[src/rtl/writeback_buffer.sv]
// rtl/writeback_buffer.sv - in-order write-back buffer between cache evictions and data memory
//
// Holds evicted dirty lines in a small circular FIFO and drains them one at a
// time to data memory, while answering combinational refill lookups.
//
// Ports:
//   clk, reset                      rising-edge clock, synchronous active-high reset
//   push_valid/addr/data, push_ready   evicted-line push from the cache
//   lookup_addr -> lookup_hit/data     same-cycle forwarding of buffered lines
//   mem_is_input_valid, mem_write,
//   mem_addr, mem_din, mem_ready       one line write at a time to data memory
//   is_empty                        nothing buffered and drain FSM idle
module writeback_buffer #(
   parameter int LINE_SIZE = 16,
   parameter int DEPTH     = 2
) (
   input  logic                   clk,
   input  logic                   reset,
   input  logic                   push_valid,
   input  logic [31:0]            push_addr,
   input  logic [LINE_SIZE*8-1:0] push_data,
   output logic                   push_ready,
   input  logic [31:0]            lookup_addr,
   output logic                   lookup_hit,
   output logic [LINE_SIZE*8-1:0] lookup_data,
   output logic                   mem_is_input_valid,
   output logic [31:0]            mem_addr,
   output logic                   mem_write,
   output logic [LINE_SIZE*8-1:0] mem_din,
   input  logic                   mem_ready,
   output logic                   is_empty
);

   localparam int OFS = $clog2(LINE_SIZE);
   localparam int LW  = LINE_SIZE * 8;
   localparam int PW  = $clog2(DEPTH);
   localparam int TW  = 32 - OFS;
   localparam logic [PW:0] FULL = (PW+1)'(DEPTH);

   typedef enum logic {IDLE, ISSUE} state_t;

   state_t            state, state_next;
   logic [DEPTH-1:0]  valid;
   logic [TW-1:0]     tag_mem  [DEPTH];
   logic [LW-1:0]     data_mem [DEPTH];
   logic [PW-1:0]     head, tail;
   logic [PW:0]       count, count_next;

   logic [TW-1:0]     push_tag, look_tag;
   logic              coal_hit, look_hit;
   logic [PW-1:0]     coal_sel, look_sel, idx;
   logic              push_fire, handshake;
   logic              unused_offset_bits;

   assign push_tag = push_addr[31:OFS];
   assign look_tag = lookup_addr[31:OFS];
   assign unused_offset_bits = ^{push_addr[OFS-1:0], lookup_addr[OFS-1:0]};

   // Walk entries oldest to youngest so the last match found is the youngest.
   // The head entry is excluded as a coalesce target while it is being issued,
   // since memory may already be consuming its data.
   always_comb begin
      coal_hit = 1'b0;
      coal_sel = '0;
      look_hit = 1'b0;
      look_sel = '0;
      idx      = '0;
      for (int k = 0; k < DEPTH; k++) begin
         idx = head + PW'(k);
         if (valid[idx] && tag_mem[idx] == push_tag && !(state == ISSUE && k == 0)) begin
            coal_hit = 1'b1;
            coal_sel = idx;
         end
         if (valid[idx] && tag_mem[idx] == look_tag) begin
            look_hit = 1'b1;
            look_sel = idx;
         end
      end
   end

   assign lookup_hit  = look_hit;
   assign lookup_data = look_hit ? data_mem[look_sel] : '0;

   // Uses the registered count, so a slot freed by this cycle's pop is not
   // reusable until the next cycle.
   assign push_ready = !reset && ((count < FULL) || coal_hit);
   assign push_fire  = push_valid && push_ready;
   assign handshake  = (state == ISSUE) && mem_ready;

   always_comb begin
      count_next = count;
      if (push_fire && !coal_hit) count_next = count_next + 1'b1;
      if (handshake)              count_next = count_next - 1'b1;
   end

   always_ff @(posedge clk) begin
      if (reset) begin
         state <= IDLE;
      end else begin
         state <= state_next;
      end
   end

   always_comb begin
      state_next         = state;
      mem_is_input_valid = 1'b0;
      case (state)
         IDLE: begin
            if (count != '0) state_next = ISSUE;
         end
         ISSUE: begin
            mem_is_input_valid = 1'b1;
            if (handshake && count_next == '0) state_next = IDLE;
         end
         default: state_next = IDLE;
      endcase
   end

   assign mem_write = mem_is_input_valid;
   assign mem_addr  = {tag_mem[head], {OFS{1'b0}}};
   assign mem_din   = data_mem[head];
   assign is_empty  = (count == '0) && (state == IDLE);

   // An append never targets the head slot during a pop: appends need
   // count < DEPTH and a pop needs count > 0, so tail != head then.
   always_ff @(posedge clk) begin
      if (reset) begin
         valid <= '0;
         head  <= '0;
         tail  <= '0;
         count <= '0;
      end else begin
         if (handshake) begin
            valid[head] <= 1'b0;
            head        <= head + 1'b1;
         end
         if (push_fire) begin
            if (coal_hit) begin
               data_mem[coal_sel] <= push_data;
            end else begin
               valid[tail]    <= 1'b1;
               tag_mem[tail]  <= push_tag;
               data_mem[tail] <= push_data;
               tail           <= tail + 1'b1;
            end
         end
         count <= count_next;
      end
   end

endmodule

[config.mk]
export PLATFORM = ihp-sg13g2
export DESIGN_NAME = writeback_buffer
export DESIGN_NICKNAME = d
export VERILOG_FILES = /design/src/rtl/writeback_buffer.sv
export SDC_FILE = /design/constraint.sdc
export NUM_CORES = 1
export LEC_CHECK = 0
export BUFFER_PORTS_ARGS = -buffer_cell sg13g2_buf_2
export CAP_MARGIN = 20
export CORE_UTILIZATION = 55
export DETAILED_ROUTE_END_ITERATION = 10
export HOLD_SLACK_MARGIN = 0.02
export PLACE_DENSITY = 0.92
export SLEW_MARGIN = 20
export SYNTH_ARGS = -nofsm -noshare
export SYNTH_HDL_FRONTEND = slang
export SYNTH_SLANG_ARGS = --single-unit
[constraint.sdc]
create_clock -name clk -period 2.4 [get_ports clk]
set_clock_uncertainty 0.1 [all_clocks]
set_input_delay 0.24 -clock clk [delete_from_list [all_inputs] [get_ports clk]]
set_output_delay 0.24 -clock clk [all_outputs]
set_load 0.01 [all_outputs]
[ihp-sg13g2_excerpts/config.mk]
# Excerpt of ihp-sg13g2/config.mk
# A value set with ?= is a default, which the design's own settings replace.
export DONT_USE_CELLS += \
sg13g2_lgcp_1 \
sg13g2_sighold \
sg13g2_slgcp_1 \
sg13g2_dfrbp_2
export MIN_ROUTING_LAYER    ?= Metal2
export MAX_ROUTING_LAYER    ?= Metal5
[ihp-sg13g2_excerpts/tech.lef]
# Excerpt of ihp-sg13g2/lef/sg13g2_tech.lef
LAYER Metal1
  TYPE ROUTING ;
  DIRECTION HORIZONTAL ;
  PITCH 0.42 ;
  WIDTH 0.16 ;
END Metal1
LAYER Metal2
  TYPE ROUTING ;
  DIRECTION VERTICAL ;
  PITCH 0.48 ;
  WIDTH 0.20 ;
END Metal2
LAYER Metal3
  TYPE ROUTING ;
  DIRECTION HORIZONTAL ;
  PITCH 0.42 ;
  WIDTH 0.20 ;
END Metal3
LAYER Metal4
  TYPE ROUTING ;
  DIRECTION VERTICAL ;
  PITCH 0.48 ;
  WIDTH 0.20 ;
END Metal4
LAYER Metal5
  TYPE ROUTING ;
  DIRECTION HORIZONTAL ;
  PITCH 0.42 ;
  WIDTH 0.20 ;
END Metal5
# Excerpt of ihp-sg13g2/lef/sg13g2_stdcell.lef
SITE CoreSite
  CLASS CORE ;
  SIZE 0.48 BY 3.78 ;
END CoreSite
[ihp-sg13g2_excerpts/setRC.tcl]
# Excerpt of ihp-sg13g2/setRC.tcl
# Resistance in kohm and capacitance in pF, per um of wire. Final timing uses extracted values instead.
set_layer_rc -layer Metal2 -resistance 2.53519E-03 -capacitance 1.69121E-04
set_layer_rc -layer Metal3 -resistance 1.54329E-03 -capacitance 1.82832E-04
set_layer_rc -layer Metal4 -resistance 6.31424E-04 -capacitance 1.66454E-04
set_layer_rc -layer Metal5 -resistance 6.84051E-04 -capacitance 8.57431E-05
set_wire_rc -signal -resistance 2.07259E-03 -capacitance 1.73072E-04
set_wire_rc -clock -resistance 2.48603E-03 -capacitance 1.44812E-04
[ihp-sg13g2_excerpts/cells.lib]
/* Parts of the Liberty data used for synthesis and timing (excerpt, values as in the source).
   Cells: for some kinds of gate, the type with the most total area after synthesis (run 1). It also
   covers part of the worst setup path after synthesis (run 1). Some of that path's arcs have their
   delay table, in full. Further tables are examples, with their first few index points only. Other
   cells, attributes and tables are omitted. */
/* ihp-sg13g2/lib/sg13g2_stdcell_typ_1p20V_25C.lib */
library (sg13g2_stdcell_typ_1p20V_25C) {
  delay_model : table_lookup;
  capacitive_load_unit (1,pf);
  leakage_power_unit : "1pW";
  time_unit : "1ns";
  voltage_unit : "1V";
  nom_temperature : 25;
  nom_voltage : 1.2;
  operating_conditions (sg13g2_stdcell_typ_1p20V_25C) {
    process : 1;
    temperature : 25;
    voltage : 1.2;
  }
  lu_table_template (TIMING_DELAY_7x7ds1) {
    variable_1 : input_net_transition;
    variable_2 : total_output_net_capacitance;
  }
  power_lut_template (passive_POWER_7x1ds1) {
    variable_1 : input_transition_time;
  }
  cell (sg13g2_buf_8) {
    area : 23.5872;
    pin (X) {
      direction : "output";
      function : "A";
      max_capacitance : 2.4;
      timing () {
        related_pin : "A";
        timing_sense : positive_unate;
        timing_type : combinational;
        cell_rise (TIMING_DELAY_7x7ds1) {
          index_1 ("0.0186, 0.0966, 0.174, 0.3294, 0.6408, 1.263, 2.5074");
          index_2 ("0.001, 0.1872, 0.312, 0.5184, 0.864, 1.44, 2.4");
          values ( \
            "0.0558704, 0.128711, 0.172578, 0.244419, 0.365035, 0.565099, 0.898737", \
            "0.0936785, 0.167695, 0.211413, 0.283443, 0.403843, 0.604508, 0.938082", \
            "0.118276, 0.194256, 0.23788, 0.309986, 0.430223, 0.630608, 0.964049", \
            "0.153844, 0.234287, 0.277558, 0.348997, 0.468887, 0.668695, 1.00243", \
            "0.202884, 0.292883, 0.335451, 0.406911, 0.526009, 0.725633, 1.05896", \
            "0.269509, 0.377137, 0.419155, 0.489546, 0.608051, 0.806617, 1.13888", \
            "0.359444, 0.487487, 0.536873, 0.606497, 0.725066, 0.923544, 1.25452" \
          );
        }
      }
    }
    pin (A) {
      direction : "input";
      capacitance : 0.00856578;
    }
  }
  cell (sg13g2_dfrbpq_1) {
    area : 48.9888;
    cell_leakage_power : 510.516;
    pin (Q) {
      direction : "output";
      function : "IQ";
      max_capacitance : 0.3;
      timing () {
        related_pin : "CLK";
        timing_sense : non_unate;
        timing_type : rising_edge;
        cell_rise (TIMING_DELAY_7x7ds1) {
          index_1 ("0.0186, 0.0966, 0.174, 0.3294, 0.6408, 1.263, 2.5074");
          index_2 ("0.001, 0.0234, 0.039, 0.0648, 0.108, 0.18, 0.3");
          values ( \
            "0.156312, 0.221556, 0.264872, 0.336742, 0.456284, 0.655461, 0.98727", \
            "0.193883, 0.259702, 0.303134, 0.374646, 0.494267, 0.693571, 1.02603", \
            "0.219552, 0.28525, 0.328671, 0.400172, 0.519756, 0.718981, 1.05283", \
            "0.258003, 0.323679, 0.367198, 0.438686, 0.558207, 0.75734, 1.0894", \
            "0.313349, 0.378983, 0.422406, 0.494019, 0.613563, 0.812697, 1.14462", \
            "0.389671, 0.455303, 0.498808, 0.570266, 0.689911, 0.889149, 1.22102", \
            "0.492522, 0.55849, 0.601935, 0.673454, 0.793027, 0.992345, 1.32417" \
          );
        }
      }
    }
    pin (CLK) {
      direction : "input";
      capacitance : 0.00276968;
      internal_power () {
        rise_power (passive_POWER_7x1ds1) {
          index_1 ("0.0186, 0.0966, 0.174");
          values ( \
            "0.0110468, 0.0106605, 0.0106869" \
          );
        }
      }
    }
    pin (D) {
      direction : "input";
      capacitance : 0.00141962;
    }
    pin (RESET_B) {
      direction : "input";
      capacitance : 0.00508666;
    }
    ff (IQ,IQN) {
      clear : "RESET_B'";
      clocked_on : "CLK";
      next_state : "D";
    }
  }
  cell (sg13g2_mux2_1) {
    area : 18.144;
    cell_leakage_power : 246.339;
    pin (X) {
      direction : "output";
      function : "(!S*A0)+(S*A1)";
      max_capacitance : 0.3;
    }
    pin (A0) {
      direction : "input";
      capacitance : 0.00278055;
    }
    pin (A1) {
      direction : "input";
      capacitance : 0.00288461;
    }
    pin (S) {
      direction : "input";
      capacitance : 0.00505031;
    }
  }
  cell (sg13g2_xnor2_1) {
    area : 14.5152;
    cell_leakage_power : 194.767;
    pin (Y) {
      direction : "output";
      function : "!(A^B)";
      max_capacitance : 0.3;
      timing () {
        related_pin : "B";
        timing_sense : non_unate;
        timing_type : combinational;
        cell_rise (TIMING_DELAY_7x7ds1) {
          index_1 ("0.0186, 0.0966, 0.174, 0.3294, 0.6408, 1.263, 2.5074");
          index_2 ("0.001, 0.0234, 0.039, 0.0648, 0.108, 0.18, 0.3");
          values ( \
            "0.04714, 0.18021, 0.270233, 0.418857, 0.667403, 1.08137, 1.77114", \
            "0.0754391, 0.216223, 0.306536, 0.455278, 0.70431, 1.11826, 1.80917", \
            "0.0931871, 0.250497, 0.341779, 0.490536, 0.739384, 1.15429, 1.84316", \
            "0.117208, 0.310498, 0.410206, 0.56315, 0.812356, 1.22616, 1.91621", \
            "0.149833, 0.402467, 0.524303, 0.697577, 0.959387, 1.37655, 2.06584", \
            "0.191337, 0.52849, 0.685582, 0.903255, 1.20989, 1.66133, 2.36013", \
            "0.243792, 0.692733, 0.905899, 1.19166, 1.58563, 2.13011, 2.91259" \
          );
        }
      }
    }
    pin (A) {
      direction : "input";
      capacitance : 0.00562179;
    }
    pin (B) {
      direction : "input";
      capacitance : 0.00508831;
    }
  }
}
======== The excerpt's cells in the synthesized netlist (run 1) ========
instances and area
  library cell                   count  area of all instances (µm²)
  dfrbpq_1                       320    15,676.4
  mux2_1                         462    8,382.5
  xnor2_1                        112    1,625.7
  buf_8                          28     660.4
  types not in the excerpt (29)  696    7,590.1
  total                          1,618  33,935.1

======== Worst setup path after synthesis (run 1), arc by arc ========
Ideal clock, no wire load.
launch
  kind .................................... reg2reg
  launch clock arrival .................... 0.0000 ns
arcs
  library cell  arc     edge in and out  input slew (ns)  output load (pF)  arc delay (ns)  output arrival (ns)
  dfrbpq_1      CLK->Q  rise->rise       0.0000           0.0173            0.1948          0.1948
  buf_16        A->X    rise->rise       0.0798           0.0673            0.0988          0.2937
  buf_16        A->X    rise->rise       0.0331           0.0509            0.0729          0.3666
  mux2_2        S->X    rise->fall       0.0272           0.0201            0.1965          0.5630
  xnor2_1       B->Y    fall->rise       0.0622           0.0062            0.0950          0.6581
  nand4_1       D->Y    rise->fall       0.0872           0.0057            0.1439          0.8020
  nor4_2        B->Y    fall->rise       0.1081           0.0026            0.1438          0.9457
  and3_1        C->X    rise->rise       0.0934           0.0027            0.1365          1.0822
  buf_2         A->X    rise->rise       0.0317           0.0141            0.0825          1.1647
  mux2_1        S->X    rise->fall       0.0409           0.0060            0.1629          1.3275
  a21oi_2       A2->Y   fall->rise       0.0441           0.0039            0.0685          1.3960
  buf_4         A->X    rise->rise       0.0500           0.0424            0.1216          1.5177
  buf_16        A->X    rise->rise       0.0593           0.0697            0.0893          1.6070
  buf_8         A->X    rise->rise       0.0328           0.0510            0.0824          1.6894
  mux2_1        S->X    rise->fall       0.0391           0.0014            0.1486          1.8380
at the end point
  arrival time ............................ 1.8380 ns
  data required time ...................... 2.1783 ns
  setup slack ............................. 0.3403 ns

==> results of run 1 <==
stage by stage:
stage / std cells / cell area, um^2 / util, % / total power, uW
2_1_floorplan: 1940 / 36300 / - / 14500
5_1_grt: 2723 / 46900 / 77.1 / 22700
6_report: 2723 / 46900 / 77.1 / 22100
3_5_place_dp: 2518 / 40900 / 67.1 / 16600
4_1_cts: 2687 / 45700 / 75.0 / 21100
3_3_place_gp: 2513 / 40800 / 67.1 / 16300
cell families after synthesis:
logic type	Yosys count	synth area share, %
flip-flops	320	46.2
multiplexers	497	26.8
AO/OA/AOI/OAI	152	4.81
AND/OR/NAND/NOR	361	9.34
buffers and inverters	172	7.97
XOR/XNOR	114	4.88
other	2	0.0428
layout by cell type (no fill, tap or decap), types with 2 or more instances in the layout:
master and count:
sg13g2_nor4_2 10, sg13g2_buf_16 81, sg13g2_a21oi_2 2, sg13g2_and2_1 4, sg13g2_tielo 4, sg13g2_a21o_1 2
sg13g2_buf_4 23, sg13g2_nor3_1 2, sg13g2_nand2b_1 132, sg13g2_mux2_2 39, sg13g2_nand4_1 39, sg13g2_buf_8 76
sg13g2_nand2_2 11, sg13g2_dfrbpq_1 318, sg13g2_dfrbpq_2 2, sg13g2_nor2_1 10, sg13g2_inv_1 11, sg13g2_xor2_1 2
sg13g2_o21ai_1 7, sg13g2_a21oi_1 7, sg13g2_nand3_1 14, sg13g2_xnor2_1 112, sg13g2_nor4_1 4, sg13g2_a22oi_1 133
sg13g2_dlygate4sd3_1 96, sg13g2_buf_2 520, sg13g2_tiehi 320, sg13g2_nand2_1 128, sg13g2_mux2_1 458, sg13g2_buf_1 148
worst max path at each step:
stage / slack (ps) / end
after floorplan: 340 / data_mem[1][57]
after global placement: -130 / data_mem[0][105]
after detailed placement: -420 / data_mem[0][34]
after CTS: -400 / lookup_data[120]
after global routing: -780 / lookup_data[32]
final: -670 / lookup_data[32]
sequential cells by signal (all words and copies together) (netlist names), named ones only:
| name | cells |
|---|---|
| count | 2 |
| head | 1 |
| tag_mem | 56 |
| tail | 1 |
| state | 1 |
| valid | 2 |
| data_mem | 256 |
cell type report:
type | instances | area share (%)
tie | 324 | 5.01
timing repair buffer | 895 | 23.7
clock buffer | 49 | 4.32
multi-input combinational | 1124 | 33.4
inverter | 11 | 0.128
sequential | 320 | 33.4
metal layers:
layer / share of wire [%] / global-route usage [%] / vias to the layer above
Metal5: 0.25 / 0 / -
Metal2: 49 / 41.8 / 8950
Metal4: 14 / 3.43 / 53
Metal3: 37 / 21.5 / 1733
Metal1: - / - / 7890
worst max-delay path, stage by stage, from the launching register on:
cell and delay [ps]:
sg13g2_dfrbpq_2 230, sg13g2_buf_4 130, sg13g2_buf_4 130, sg13g2_mux2_2 220, sg13g2_xnor2_1 120, sg13g2_nand2_1 140, sg13g2_nor4_2 210, sg13g2_buf_2 140
sg13g2_nand3_1 120, sg13g2_mux2_2 220, sg13g2_buf_8 120, sg13g2_buf_16 90, sg13g2_buf_16 80, sg13g2_buf_16 70, sg13g2_nand2b_1 110, sg13g2_a22oi_1 150
sg13g2_buf_2 140
power breakdown:
part,switching (uW),internal [uW]
combinational,2960,3410
sequential,1360,10000
clock,1690,2690
total,6010,16100
cells in the mapped netlist (2+ instances only):
| cell | n |
|---|---|
| sg13g2_a22oi_1 | 133 |
| sg13g2_nand4_1 | 39 |
| sg13g2_nor2_1 | 10 |
| sg13g2_nor4_1 | 9 |
| sg13g2_xnor2_1 | 112 |
| sg13g2_mux2_2 | 35 |
| sg13g2_xor2_1 | 2 |
| sg13g2_inv_1 | 11 |
| sg13g2_buf_8 | 28 |
| sg13g2_o21ai_1 | 7 |
| sg13g2_a21o_1 | 2 |
| sg13g2_buf_16 | 22 |
| sg13g2_nand3_1 | 14 |
| sg13g2_buf_1 | 77 |
| sg13g2_buf_4 | 22 |
| sg13g2_a21oi_1 | 8 |
| sg13g2_dfrbpq_1 | 320 |
| sg13g2_and3_1 | 2 |
| sg13g2_buf_2 | 12 |
| sg13g2_nand2_1 | 139 |
| sg13g2_mux2_1 | 462 |
| sg13g2_and2_1 | 4 |
| sg13g2_nand2b_1 | 132 |
| sg13g2_nor4_2 | 5 |
| sg13g2_nor3_1 | 3 |
timing repair:
action,4_1_cts,5_1_grt
hold buffers,84,12
setup endpoints to repair,394,454
hold endpoints to repair,143,15
gates resized for setup,138,81
pin swaps,59,59
setup buffers,38,31
==> out/qor_table.md, run 1 <==
| Group | Quantity | Reported |
|---|---|---|
| outcome | Status | finished, violations left |
| outcome | Violated checks | setup timing |
| synthesis | Fraction of synthesized cell area taken by the top area cell type | 46.2% |
| sta | Worst max-slew margin expressed relative to the limit | 73.8% |
| floorplanning | Boundary Pins | 489 |
| clock tree | Bufs on Longest Clock Path | 3 |
| floorplanning | Well-tap cell count | 0 |
| floorplanning | Area of the core | 60900 um^2 |
| routing | Wire length per cell after detailed routing | 40.5 um |
| grt | Number of global-route vias before repair | 17400 |
| clock tree | Total number of clock tree sinks | 320 |
| sta | Number of max-fanout violations in the final report | 0 |
| layout | Fill count | 1980 |
| layout | Antenna fix cells | 0 |
| worst hold path | Launch instance of the worst min-delay path | push_data[17] |
| critical path | Largest fanout on the critical path | 7 |
| routing | First drt pass iteration count | 5 |
| sta | Tightest Pin Transition | 657 ps |
| flow run | Total of max-cap violations | 0 |
| floorplanning | Height of the chip | 283 um |
| placed design | Setup WS pre-CTS | -419 ps |
| sta | Worst hold-check slack | 46.4 ps |
| worst hold path | Path category of the worst min-delay check | in -> reg |
| layout | Net count, final | 2921 |
| worst hold path | Min-Delay Endpoint | data_mem[1][17] |
| grt | Global routing usage summed across all routing layers | 16.1% |
| critical path | Required time of the worst setup path | 2060 ps |
| routing | Wire length reported by the detailed router | 110000 um |
| synthesis | Top_reg_cell synth | sg13g2_dfrbpq_1 |
| floorplanning | Initial Util | 55.8% |
| synthesis | Number of synthesis warnings | 1 |
| critical path | Sort of element at the start of the critical path | register |
| clock tree | Clock buffers created by TritonCTS | 49 |
| floorplanning | Die Area | 80300 um^2 |
| synthesis | Cell types with the largest area share after synthesis | sg13g2_dfrbpq_1, sg13g2_mux2_1, sg13g2_xnor2_1 |
| routing | Total number of vias | 18600 |
| routing | Starting DRT DRC Count | 2193 |
| sta | Setup repair after global routing missed its margin | yes |
| sta | Worst Slack Setup Final | -673 ps |
| sta | Setup TNS | -106610 ps |
| grt | First-pass GRT wire length | 147000 um |
| placed design | HPWL after detailed placement | 69100 um |
| synthesis | Number of library cell types mapped by synthesis | 33 |
| grt | Number of antenna violations at the first check in global routing | 1 |
| sta | Max Slew Vio Count | 0 |
| sta | Final hold violation count | 0 |
| synthesis | Average cell area after synthesis | 21.0 um^2 |
| sta | Final setup violation count | 442 |
| routing | Routed Metal4 length | 15200 um |
| layout | Layout Area Growth over Synthesis | 38.2% |
| sta | Post-route minimum period | 3070 ps |
| critical path | Worst R2R Path Depth | 14 |
| synthesis | Total standard cell area after synthesis | 33900 um^2 |
| routing | Antenna Nets Post-Route | 0 |
| power and ir drop | Power Dens Cells | 471 nW/um^2 |
| critical path | Critical register-to-register path endpoint | data_mem[0][19] |
| power and ir drop | Static leakage | 1.40 uW |
| clock tree | CTS clk-pin slew, worst paths | 30 ps |
| clock tree | Clock tree from TritonCTS | done |
| layout | FF/Latch Area | 15700 um^2 |
| synthesis | Sequential cell area fraction in the yosys report | 46.2% |
| critical path | Nature of the critical path endpoint | primary output |
| power and ir drop | Maximum ir drop on the vdd rail | 7.57 mV |
| synthesis | Post-synth top area cell | sg13g2_dfrbpq_1 |
| synthesis | Number of standard cells after synthesis | 1618 |
| placed design | Placer congestion estimate | 0.610 |
| routing | Wl on Metal2 | 53500 um |
| routing | Length of routed Metal3 wiring | 41200 um |
| critical path | Data arrival at the endpoint of the critical path | 2730 ps |
| routing | DRC violations left | 0 |
| clock tree | Buffer cell driving the clock tree root | sg13g2_buf_8 |
| critical path | Register-to-Register Setup Slack | -220 ps |
| sta | Final cycle utilization of the critical path | 128% |
| grt | Gr ovfl total | 0 |
| critical path | Type of the setup path with the least slack | reg -> out |
| layout | Share of cells above drive strength 1 | 28.2% |
| layout | Area occupied by multi-input gates | 15700 um^2 |
| clock tree | Skew-Pair Late Insertion Delay | 310 ps |
| grt | Maximum number of pins on one net before global-route repair | 9 |
| clock tree | Total number of H-tree levels | 3 |
| worst hold path | Number of instances on the worst hold path | 2 |
| floorplanning | Number of rows created at floorplan | 65 |
| synthesis | Flops & latches, synth | 320 |
| placed design | Number of input and output port buffers inserted | 476 |
| floorplanning | Die Width | 283 um |
| routing | Mean number of vias per cell | 6.84 |
| sta | Max Clk Rate | 325 MHz |
No activity file was read; power rests on OpenSTA's default activity.
==> run 2: changes to the inputs <==
--- a/config.mk
+++ b/config.mk
@@ -8,10 +8,13 @@
 export BUFFER_PORTS_ARGS = -buffer_cell sg13g2_buf_2
 export CAP_MARGIN = 20
 export CORE_UTILIZATION = 55
+export CTS_BUF_LIST = sg13g2_buf_8
 export DETAILED_ROUTE_END_ITERATION = 10
 export HOLD_SLACK_MARGIN = 0.02
 export PLACE_DENSITY = 0.92
+export RECOVER_POWER = 50
 export SLEW_MARGIN = 20
 export SYNTH_ARGS = -nofsm -noshare
 export SYNTH_HDL_FRONTEND = slang
 export SYNTH_SLANG_ARGS = --single-unit
+export TNS_END_PERCENT = 50
==> run 2 against run 1 <==
  * The run still ends with setup timing unresolved
  * Design area down 5.4%
  * Clock-buffer cell count unchanged
  * Register-to-register slack improved by 60 ps
  * Die area did not move
  * Total power down 9.4%
  * Utilization down 4.2 points
  * Critical path type unchanged
  * Largest cell class unchanged
  * Largest power group unchanged
==> out/qor_table.md, run 2 (synthesized netlist as in run 1, its figures left out) <==
| Group | Quantity | Reported | vs previous |
|---|---|---|---|
| outcome | Status | finished, violations left |  |
| outcome | Violated checks | setup timing |  |
| critical path | Sort of element at the start of the critical path | register |  |
| grt | Number of global-route vias before repair | 16100 | -7.5% |
| sta | Tightest Pin Transition | 301 ps | -356 ps |
| layout | Number of flip-flops in the largest register | 256 | unchanged |
| layout | Leading cell type in the layout, fill and taps excluded | sg13g2_buf_2 |  |
| layout | Layout Area Growth over Synthesis | 30.7% |  |
| sta | Post-route minimum period | 2870 ps | -206 ps |
| critical path | Type of the setup path with the least slack | reg -> out |  |
| grt | First-pass GRT wire length | 126000 um | -14% |
| floorplanning | Die Width | 283 um | unchanged |
| clock tree | Skew-Pair Late Insertion Delay | 290 ps | -20 ps |
| sta | Max Clk Rate | 349 MHz | +7.2% |
| critical path | Register-to-Register Setup Slack | -160 ps | +60 ps |
| clock tree | Buffer cell driving the clock tree root | sg13g2_buf_8 |  |
| placed design | Setup WS pre-CTS | -419 ps | unchanged |
| layout | Share of cells above drive strength 1 | 28.6% | +0.41 points |
| sta | Final hold violation count | 0 | unchanged |
| floorplanning | Boundary Pins | 489 | unchanged |
| layout | Antenna fix cells | 0 | unchanged |
| worst hold path | Launch instance of the worst min-delay path | push_data[20] |  |
| grt | Maximum number of pins on one net before global-route repair | 9 | unchanged |
| worst hold path | Path category of the worst min-delay check | in -> reg |  |
| routing | Mean number of vias per cell | 6.44 | -5.9% |
| clock tree | Clock tree from TritonCTS | done |  |
| floorplanning | Well-tap cell count | 0 | unchanged |
| critical path | Nature of the critical path endpoint | primary output |  |
| layout | Register with the highest flop count | data_mem |  |
| critical path | Delay of the slowest cell on the worst path | 240 ps | about the same |
| floorplanning | Area of the core | 60900 um^2 | unchanged |
| critical path | Worst R2R Path Depth | 17 | +3 |
| critical path | Most frequent cell on the critical path | sg13g2_buf_16 |  |
| sta | Setup repair after global routing missed its margin | yes |  |
| routing | DRC violations left | 0 | unchanged |
| critical path | Slowest stage cell, crit path | sg13g2_dfrbpq_2 |  |
| layout | Biggest registers after layout | data_mem x256, tag_mem x56 |  |
| power and ir drop | Static leakage | 1.48 uW | +5.2% |
| routing | Routed Metal4 length | 8470 um | -44% |
| floorplanning | Die Area | 80300 um^2 | unchanged |
| routing | Length of routed Metal3 wiring | 37200 um | -9.6% |
| clock tree | CTS clk-pin slew, worst paths | 30 ps | about the same |
| routing | Wire length per cell after detailed routing | 35.2 um | -13% |
| sta | Worst Slack Setup Final | -468 ps | +206 ps |
| layout | FF/Latch Area | 15700 um^2 | unchanged |
| placed design | Number of input and output port buffers inserted | 476 | unchanged |
| sta | Number of max-fanout violations in the final report | 0 | unchanged |
| floorplanning | Height of the chip | 283 um | unchanged |
| layout | Number of standard cells in the layout, taps in and fillers out | 2635 | -3.2% |
| layout | Net count, final | 2833 | -3.0% |
| placed design | Placed cells | 2518 | unchanged |
| routing | Total number of vias | 17000 | -8.9% |
| layout | Most frequent cells in the layout | sg13g2_buf_2, sg13g2_mux2_1, sg13g2_tiehi |  |
| routing | Wire length reported by the detailed router | 92700 um | -16% |
| clock tree | Total number of H-tree levels | 3 | unchanged |
| sta | Final cycle utilization of the critical path | 119% | -8.6 points |
| grt | Global routing usage summed across all routing layers | 13.5% | -2.5 points |
| sta | Max Slew Vio Count | 0 | unchanged |
| critical path | Required time of the worst setup path | 2060 ps | about the same |
| critical path | CP Cell Sequence | buf_8, buf_4, mux2_1, xnor2_1, nand3_1, nor4_2, nand3_1, mux2_2, buf_8, buf_16, buf_16, buf_16, nand2b_1, a22oi_1, buf_2 |  |
| sta | Final setup violation count | 364 | -18% |
| flow run | Total of max-cap violations | 0 | unchanged |
| critical path | Critical register-to-register path endpoint | data_mem[0][34] |  |
| critical path | Reg-to-reg critical path startpoint | head |  |
| floorplanning | Initial Util | 55.8% | unchanged |
| placed design | HPWL after detailed placement | 69100 um | unchanged |
| routing | First drt pass iteration count | 5 | unchanged |
| routing | Wl on Metal2 | 46900 um | -12% |
| floorplanning | Number of rows created at floorplan | 65 | unchanged |
| critical path | Data arrival at the endpoint of the critical path | 2530 ps | -200 ps |
| power and ir drop | Maximum ir drop on the vdd rail | 6.83 mV | -9.7% |
| power and ir drop | Power Dens Cells | 451 nW/um^2 | -4.3% |
| grt | Number of antenna violations at the first check in global routing | 0 | -1 |
| critical path | Largest fanout on the critical path | 7 | unchanged |
| placed design | Placer congestion estimate | 0.610 | unchanged |
| sta | Worst max-slew margin expressed relative to the limit | 88.0% | +14 points |
| routing | Starting DRT DRC Count | 1705 | -22% |
| layout | Area occupied by multi-input gates | 15600 um^2 | -0.16% |
| worst hold path | Min-Delay Endpoint | data_mem[1][20] |  |
| layout | Fill count | 2252 | +14% |
| clock tree | Clock buffers created by TritonCTS | 49 | unchanged |
| routing | Antenna Nets Post-Route | 0 | unchanged |
| layout | Utilization of the core after routing | 72.9% | -4.2 points |
| clock tree | Bufs on Longest Clock Path | 3 | unchanged |
| routing | Uppermost layer routed | Metal5 |  |
| grt | Gr ovfl total | 0 | unchanged |
| worst hold path | Number of instances on the worst hold path | 2 | unchanged |
| clock tree | Total number of clock tree sinks | 320 | unchanged |
run 2: cell types whose count changed in the layout (fill, tap and decap cells not counted), moves of 5 or more:
cell	change
sg13g2_buf_2	-9
sg13g2_dlygate4sd3_1	-77
sg13g2_nand2_1	+6
sg13g2_buf_8	+57
sg13g2_nand2_2	-6
sg13g2_buf_16	-55
sg13g2_buf_1	-5
run 2: power breakdown:
| part | internal, uW | switching [uW] |
|---|---|---|
| logic | 3260 | 2690 |
| registers | 9980 | 1220 |
| clock network | 1510 | 1370 |
run 2: repair_timing:
action                     in CTS  in global routing
setup endpoints to repair     405                444
hold buffers                    2                 17
setup buffers                  31                 32
pin swaps                      50                 56
hold endpoints to repair        2                 25
gates resized for setup       118                 85
run 2: worst max-delay path: cells and delay by family, from the launching register on:
kind	cells	cell delay, ps
muxes	2	380
buffers and inverters	7	690
DFF	1	240
and+or+nand+nor	4	570
xor gates and xnor gates	1	180
AOI/OAI and AO/OA	1	150
run 2: metrics by stage:
step	setup TNS (ps)	instance area, um^2	hold slack [ps]	total power, uW
floorplan	0	36300	192	14500
global placement	-18920	40800	208	16300
detailed placement	-49190	40900	222	16600
CTS	-45810	43100	20.7	19600
global route	-114050	44400	19.9	20700
finish	-62050	44400	52.2	20000
run 2: worst max path at each step:
stage,depth (start not counted),start,end
floorplan,14,register,data_mem[1][57]
global placement,12,register,data_mem[0][105]
detailed placement,13,register,data_mem[0][34]
CTS,16,register,lookup_data[28]
global route,15,register,lookup_data[13]
finish,15,register,lookup_data[13]
run 2: layer usage:
metal,vias to the layer above,global-route usage [%]
Metal1,7711,-
Metal2,8104,34.4
Metal3,1130,20.1
Metal4,23,1.19
Metal5,-,0
run 2: cell type report:
class | count | share of cell area [%]
tie | 324 | 5.30
multi-input combinational | 1124 | 35.2
inverter | 11 | 0.135
clock buffer | 49 | 2.60
sequential | 320 | 35.3
timing repair buffer | 807 | 21.4
==> run 3: changes to the inputs <==
--- a/config.mk
+++ b/config.mk
@@ -7,14 +7,13 @@
 export LEC_CHECK = 0
 export BUFFER_PORTS_ARGS = -buffer_cell sg13g2_buf_2
 export CAP_MARGIN = 20
-export CORE_UTILIZATION = 55
+export CORE_UTILIZATION = 56
 export CTS_BUF_LIST = sg13g2_buf_8
 export DETAILED_ROUTE_END_ITERATION = 10
 export HOLD_SLACK_MARGIN = 0.02
-export PLACE_DENSITY = 0.92
+export PLACE_DENSITY = 0.94
 export RECOVER_POWER = 50
 export SLEW_MARGIN = 20
 export SYNTH_ARGS = -nofsm -noshare
 export SYNTH_HDL_FRONTEND = slang
 export SYNTH_SLANG_ARGS = --single-unit
-export TNS_END_PERCENT = 50
==> constraint.sdc (replaced) <==
create_clock -name clk -period 3.03 [get_ports clk]
set_clock_uncertainty 0.1 [all_clocks]
set_input_delay 0.303 -clock clk [delete_from_list [all_inputs] [get_ports clk]]
set_output_delay 0.303 -clock clk [all_outputs]
set_load 0.01 [all_outputs]
==> run 3 against run 2 <==
  * The run now ends clean
  * Global-route usage decreased by 0.46 points
  * Total power decreased by 23%
  * Utilization decreased by 1.7 points
  * Cell count decreased by 4.0%
  * Register-to-register slack improved by 400 ps
  * Routed wire length decreased by 6.2%
==> out/qor_table.md, run 3 (synthesized netlist as in run 1, its figures left out) <==
| Group | Quantity | Reported | vs previous |
|---|---|---|---|
| floorplanning | Initial Util | 57.1% | +1.3 points |
| worst hold path | Path category of the worst min-delay check | in -> reg |  |
| layout | Fill count | 2368 | +5.2% |
| sta | Final cycle utilization of the critical path | 98.0% |  |
| layout | Layout Area Growth over Synthesis | 24.7% |  |
| power and ir drop | Maximum ir drop on the vdd rail | 7.25 mV | +6.0% |
| routing | Total number of vias | 16000 | -5.6% |
| critical path | Required time of the worst setup path | 2630 ps | +570 ps |
| clock tree | CTS clk-pin slew, worst paths | 40 ps | about the same |
| flow run | Total of max-cap violations | 0 | unchanged |
| floorplanning | Boundary Pins | 489 | unchanged |
| clock tree | Total number of clock tree sinks | 320 | unchanged |
| grt | Maximum number of pins on one net before global-route repair | 9 | unchanged |
| layout | Register with the highest flop count | data_mem |  |
| floorplanning | Number of rows created at floorplan | 64 | -1.5% |
| routing | First drt pass iteration count | 5 | unchanged |
| layout | Most frequent cells in the layout | sg13g2_buf_2, sg13g2_mux2_1, sg13g2_tiehi |  |
| layout | Leading cell type in the layout, fill and taps excluded | sg13g2_buf_2 |  |
| layout | Antenna fix cells | 0 | unchanged |
| routing | Starting DRT DRC Count | 1331 | -22% |
| sta | Final setup violation count | 0 | -100% |
| layout | FF/Latch Area | 15700 um^2 | unchanged |
| critical path | Worst R2R Path Depth | 13 | -4 |
| placed design | Placer congestion estimate | 0.605 | -0.74% |
| grt | Global routing usage summed across all routing layers | 13.1% | -0.46 points |
| power and ir drop | Static leakage | 1.45 uW | -1.9% |
| layout | Number of flip-flops in the largest register | 256 | unchanged |
| clock tree | Buffer cell driving the clock tree root | sg13g2_buf_8 |  |
| clock tree | Bufs on Longest Clock Path | 3 | unchanged |
| power and ir drop | Share of power burned in registers | 57.2% | +1.3 points |
| routing | Wl on Metal2 | 44600 um | -5.0% |
| critical path | Register-to-Register Setup Slack | 240 ps | +400 ps |
| floorplanning | Die Width | 281 um | -0.79% |
| routing | Mean number of vias per cell | 6.33 | -1.7% |
| power and ir drop | P_int | 11500 uW | -22% |
| power and ir drop | Sw Pwr | 3970 uW | -25% |
| outcome | Status | complete, no violations |  |
| critical path | Reg-to-reg critical path startpoint | head |  |
| critical path | Largest fanout on the critical path | 8 | +1 |
| worst hold path | Launch instance of the worst min-delay path | push_data[71] |  |
| critical path | Data arrival at the endpoint of the critical path | 2570 ps | +40 ps |
| worst hold path | Number of instances on the worst hold path | 2 | unchanged |
| floorplanning | Area of the core | 59500 um^2 | -2.3% |
| floorplanning | Die Area | 79100 um^2 | -1.6% |
| layout | Net count, final | 2728 | -3.7% |
| critical path | Critical register-to-register path endpoint | data_mem[0][35] |  |
| placed design | HPWL after detailed placement | 66700 um | -3.5% |
| sta | Worst hold-check slack | 112 ps | +60.1 ps |
| critical path | Sort of element at the start of the critical path | register |  |
| grt | Number of antenna violations at the first check in global routing | 0 | unchanged |
| floorplanning | Height of the chip | 281 um | -0.79% |
| clock tree | Clock tree from TritonCTS | done |  |
| sta | Setup repair after global routing missed its margin | yes |  |
| floorplanning | Well-tap cell count | 0 | unchanged |
| clock tree | Clock buffers created by TritonCTS | 49 | unchanged |
| sta | Number of max-fanout violations in the final report | 0 | unchanged |
| grt | Number of global-route vias before repair | 15700 | -2.7% |
| critical path | Type of the setup path with the least slack | reg -> out |  |
| routing | Antenna Nets Post-Route | 0 | unchanged |
| routing | Length of routed Metal3 wiring | 36600 um | -1.6% |
| sta | Final hold violation count | 0 | unchanged |
| layout | Biggest registers after layout | data_mem x256, tag_mem x56 |  |
| routing | Wire length per cell after detailed routing | 34.4 um | -2.3% |
| critical path | Nature of the critical path endpoint | primary output |  |
| sta | Worst max-slew margin expressed relative to the limit | 77.9% | -10 points |
| clock tree | Skew-Pair Late Insertion Delay | 290 ps | about the same |
| power and ir drop | Combinational cell fraction of total power | 28.2% | -1.5 points |
| routing | Wire length reported by the detailed router | 86900 um | -6.2% |
| sta | Post-route minimum period | 2970 ps |  |
| routing | DRC violations left | 0 | unchanged |
| sta | Tightest Pin Transition | 554 ps | +253 ps |
| power and ir drop | Net switching share of the total power | 25.7% | -0.63 points |
| layout | Share of cells above drive strength 1 | 27.1% | -1.5 points |
| sta | Max Slew Vio Count | 0 | unchanged |
| clock tree | Total number of H-tree levels | 3 | unchanged |
| grt | First-pass GRT wire length | 121000 um | -3.7% |
| layout | Area occupied by multi-input gates | 15600 um^2 | -0.23% |
| placed design | Number of input and output port buffers inserted | 476 | unchanged |
| grt | Gr ovfl total | 0 | unchanged |
| routing | Routed Metal4 length | 5690 um | -33% |
| sta | Max Clk Rate | 337 MHz |  |
| power and ir drop | Power share of the clock group | 14.6% | +0.2 points |
| power and ir drop | Power Dens Cells | 365 nW/um^2 | -19% |
| power and ir drop | Total power | 15500 uW | -23% |
| worst hold path | Min-Delay Endpoint | data_mem[0][71] |  |
[run 3: cell types whose count changed in the layout (fill, tap and decap cells not counted), moves of 5 or more]
cell	previous run	this run
sg13g2_dlygate4sd3_1	19	0
sg13g2_buf_2	511	503
sg13g2_buf_8	133	84
sg13g2_buf_4	24	29
sg13g2_buf_1	143	117
sg13g2_buf_16	26	18
[run 3: power groups by stage]
stage	sequential (uW)	combinational (uW)	clock (uW)
3_3_place_gp	8700	4030	0
4_1_cts	8790	4230	2250
2_1_floorplan	8470	3010	0
3_5_place_dp	8840	4170	0
5_1_grt	8970	4640	2410
6_report	8840	4360	2250
[run 3: stage by stage]
step / TNS (ps) / instances / utilization (%) / area [um^2] / setup slack [ps]
2_1_floorplan: 0 / 1940 / - / 36300 / 960
3_3_place_gp: 0 / 2455 / 66.9 / 39800 / 42.4
3_5_place_dp: -1790 / 2457 / 66.9 / 39800 / -88.1
4_1_cts: 0 / 2514 / 69.2 / 41100 / 0.511
5_1_grt: -6680 / 2530 / 71.2 / 42300 / -164
6_report: 0 / 2530 / 71.2 / 42300 / 61.8
[run 3: repair_timing]
item	in CTS	in global routing
setup buffers	9	17
hold buffers	0	0
gates resized for setup	31	126
gates cloned	0	0
pin swaps	9	47
setup endpoints to repair	179	128
[run 3: how the worst max path moves through the flow]
stage                   from               end  slack [ps]  cells after the start
CTS                 register   lookup_data[45]         0.5                     15
detailed placement  register  lookup_data[106]         -90                     16
global placement    register   data_mem[0][87]          40                     12
floorplan               head  lookup_data[100]         960                     14
global route        register   lookup_data[94]        -160                     16
finish              register   lookup_data[70]          60                     16
[run 3: cell type report]
cell class / count / share of cell area (%)
Timing Repair Buffer: 702 / 17.7
Tie cell: 324 / 5.56
Inverter: 11 / 0.141
Multi-Input combinational cell: 1124 / 36.9
Sequential cell: 320 / 37.1
Clock buffer: 49 / 2.73
[run 3: layer usage]
metal | up-vias | part of all wire, % | GRT usage (%)
Metal5 | - | 0.10 | 0
Metal4 | 7 | 6.5 | 0.794
Metal3 | 825 | 42 | 20.0
Metal2 | 7711 | 51 | 32.9
Metal1 | 7477 | - | -
[run 3: critical path, cell delays in order, from the launching register on]
cell,delay (ps)
sg13g2_dfrbpq_2,200
sg13g2_buf_8,90
sg13g2_buf_16,70
sg13g2_buf_1,90
sg13g2_mux2_2,210
sg13g2_xnor2_1,100
sg13g2_nand4_1,230
sg13g2_nor4_2,240
sg13g2_nand3_1,110
sg13g2_mux2_2,210
sg13g2_buf_8,100
sg13g2_buf_16,80
sg13g2_buf_16,90
sg13g2_buf_16,80
sg13g2_nand2b_1,100
sg13g2_a22oi_1,140
sg13g2_buf_2,130
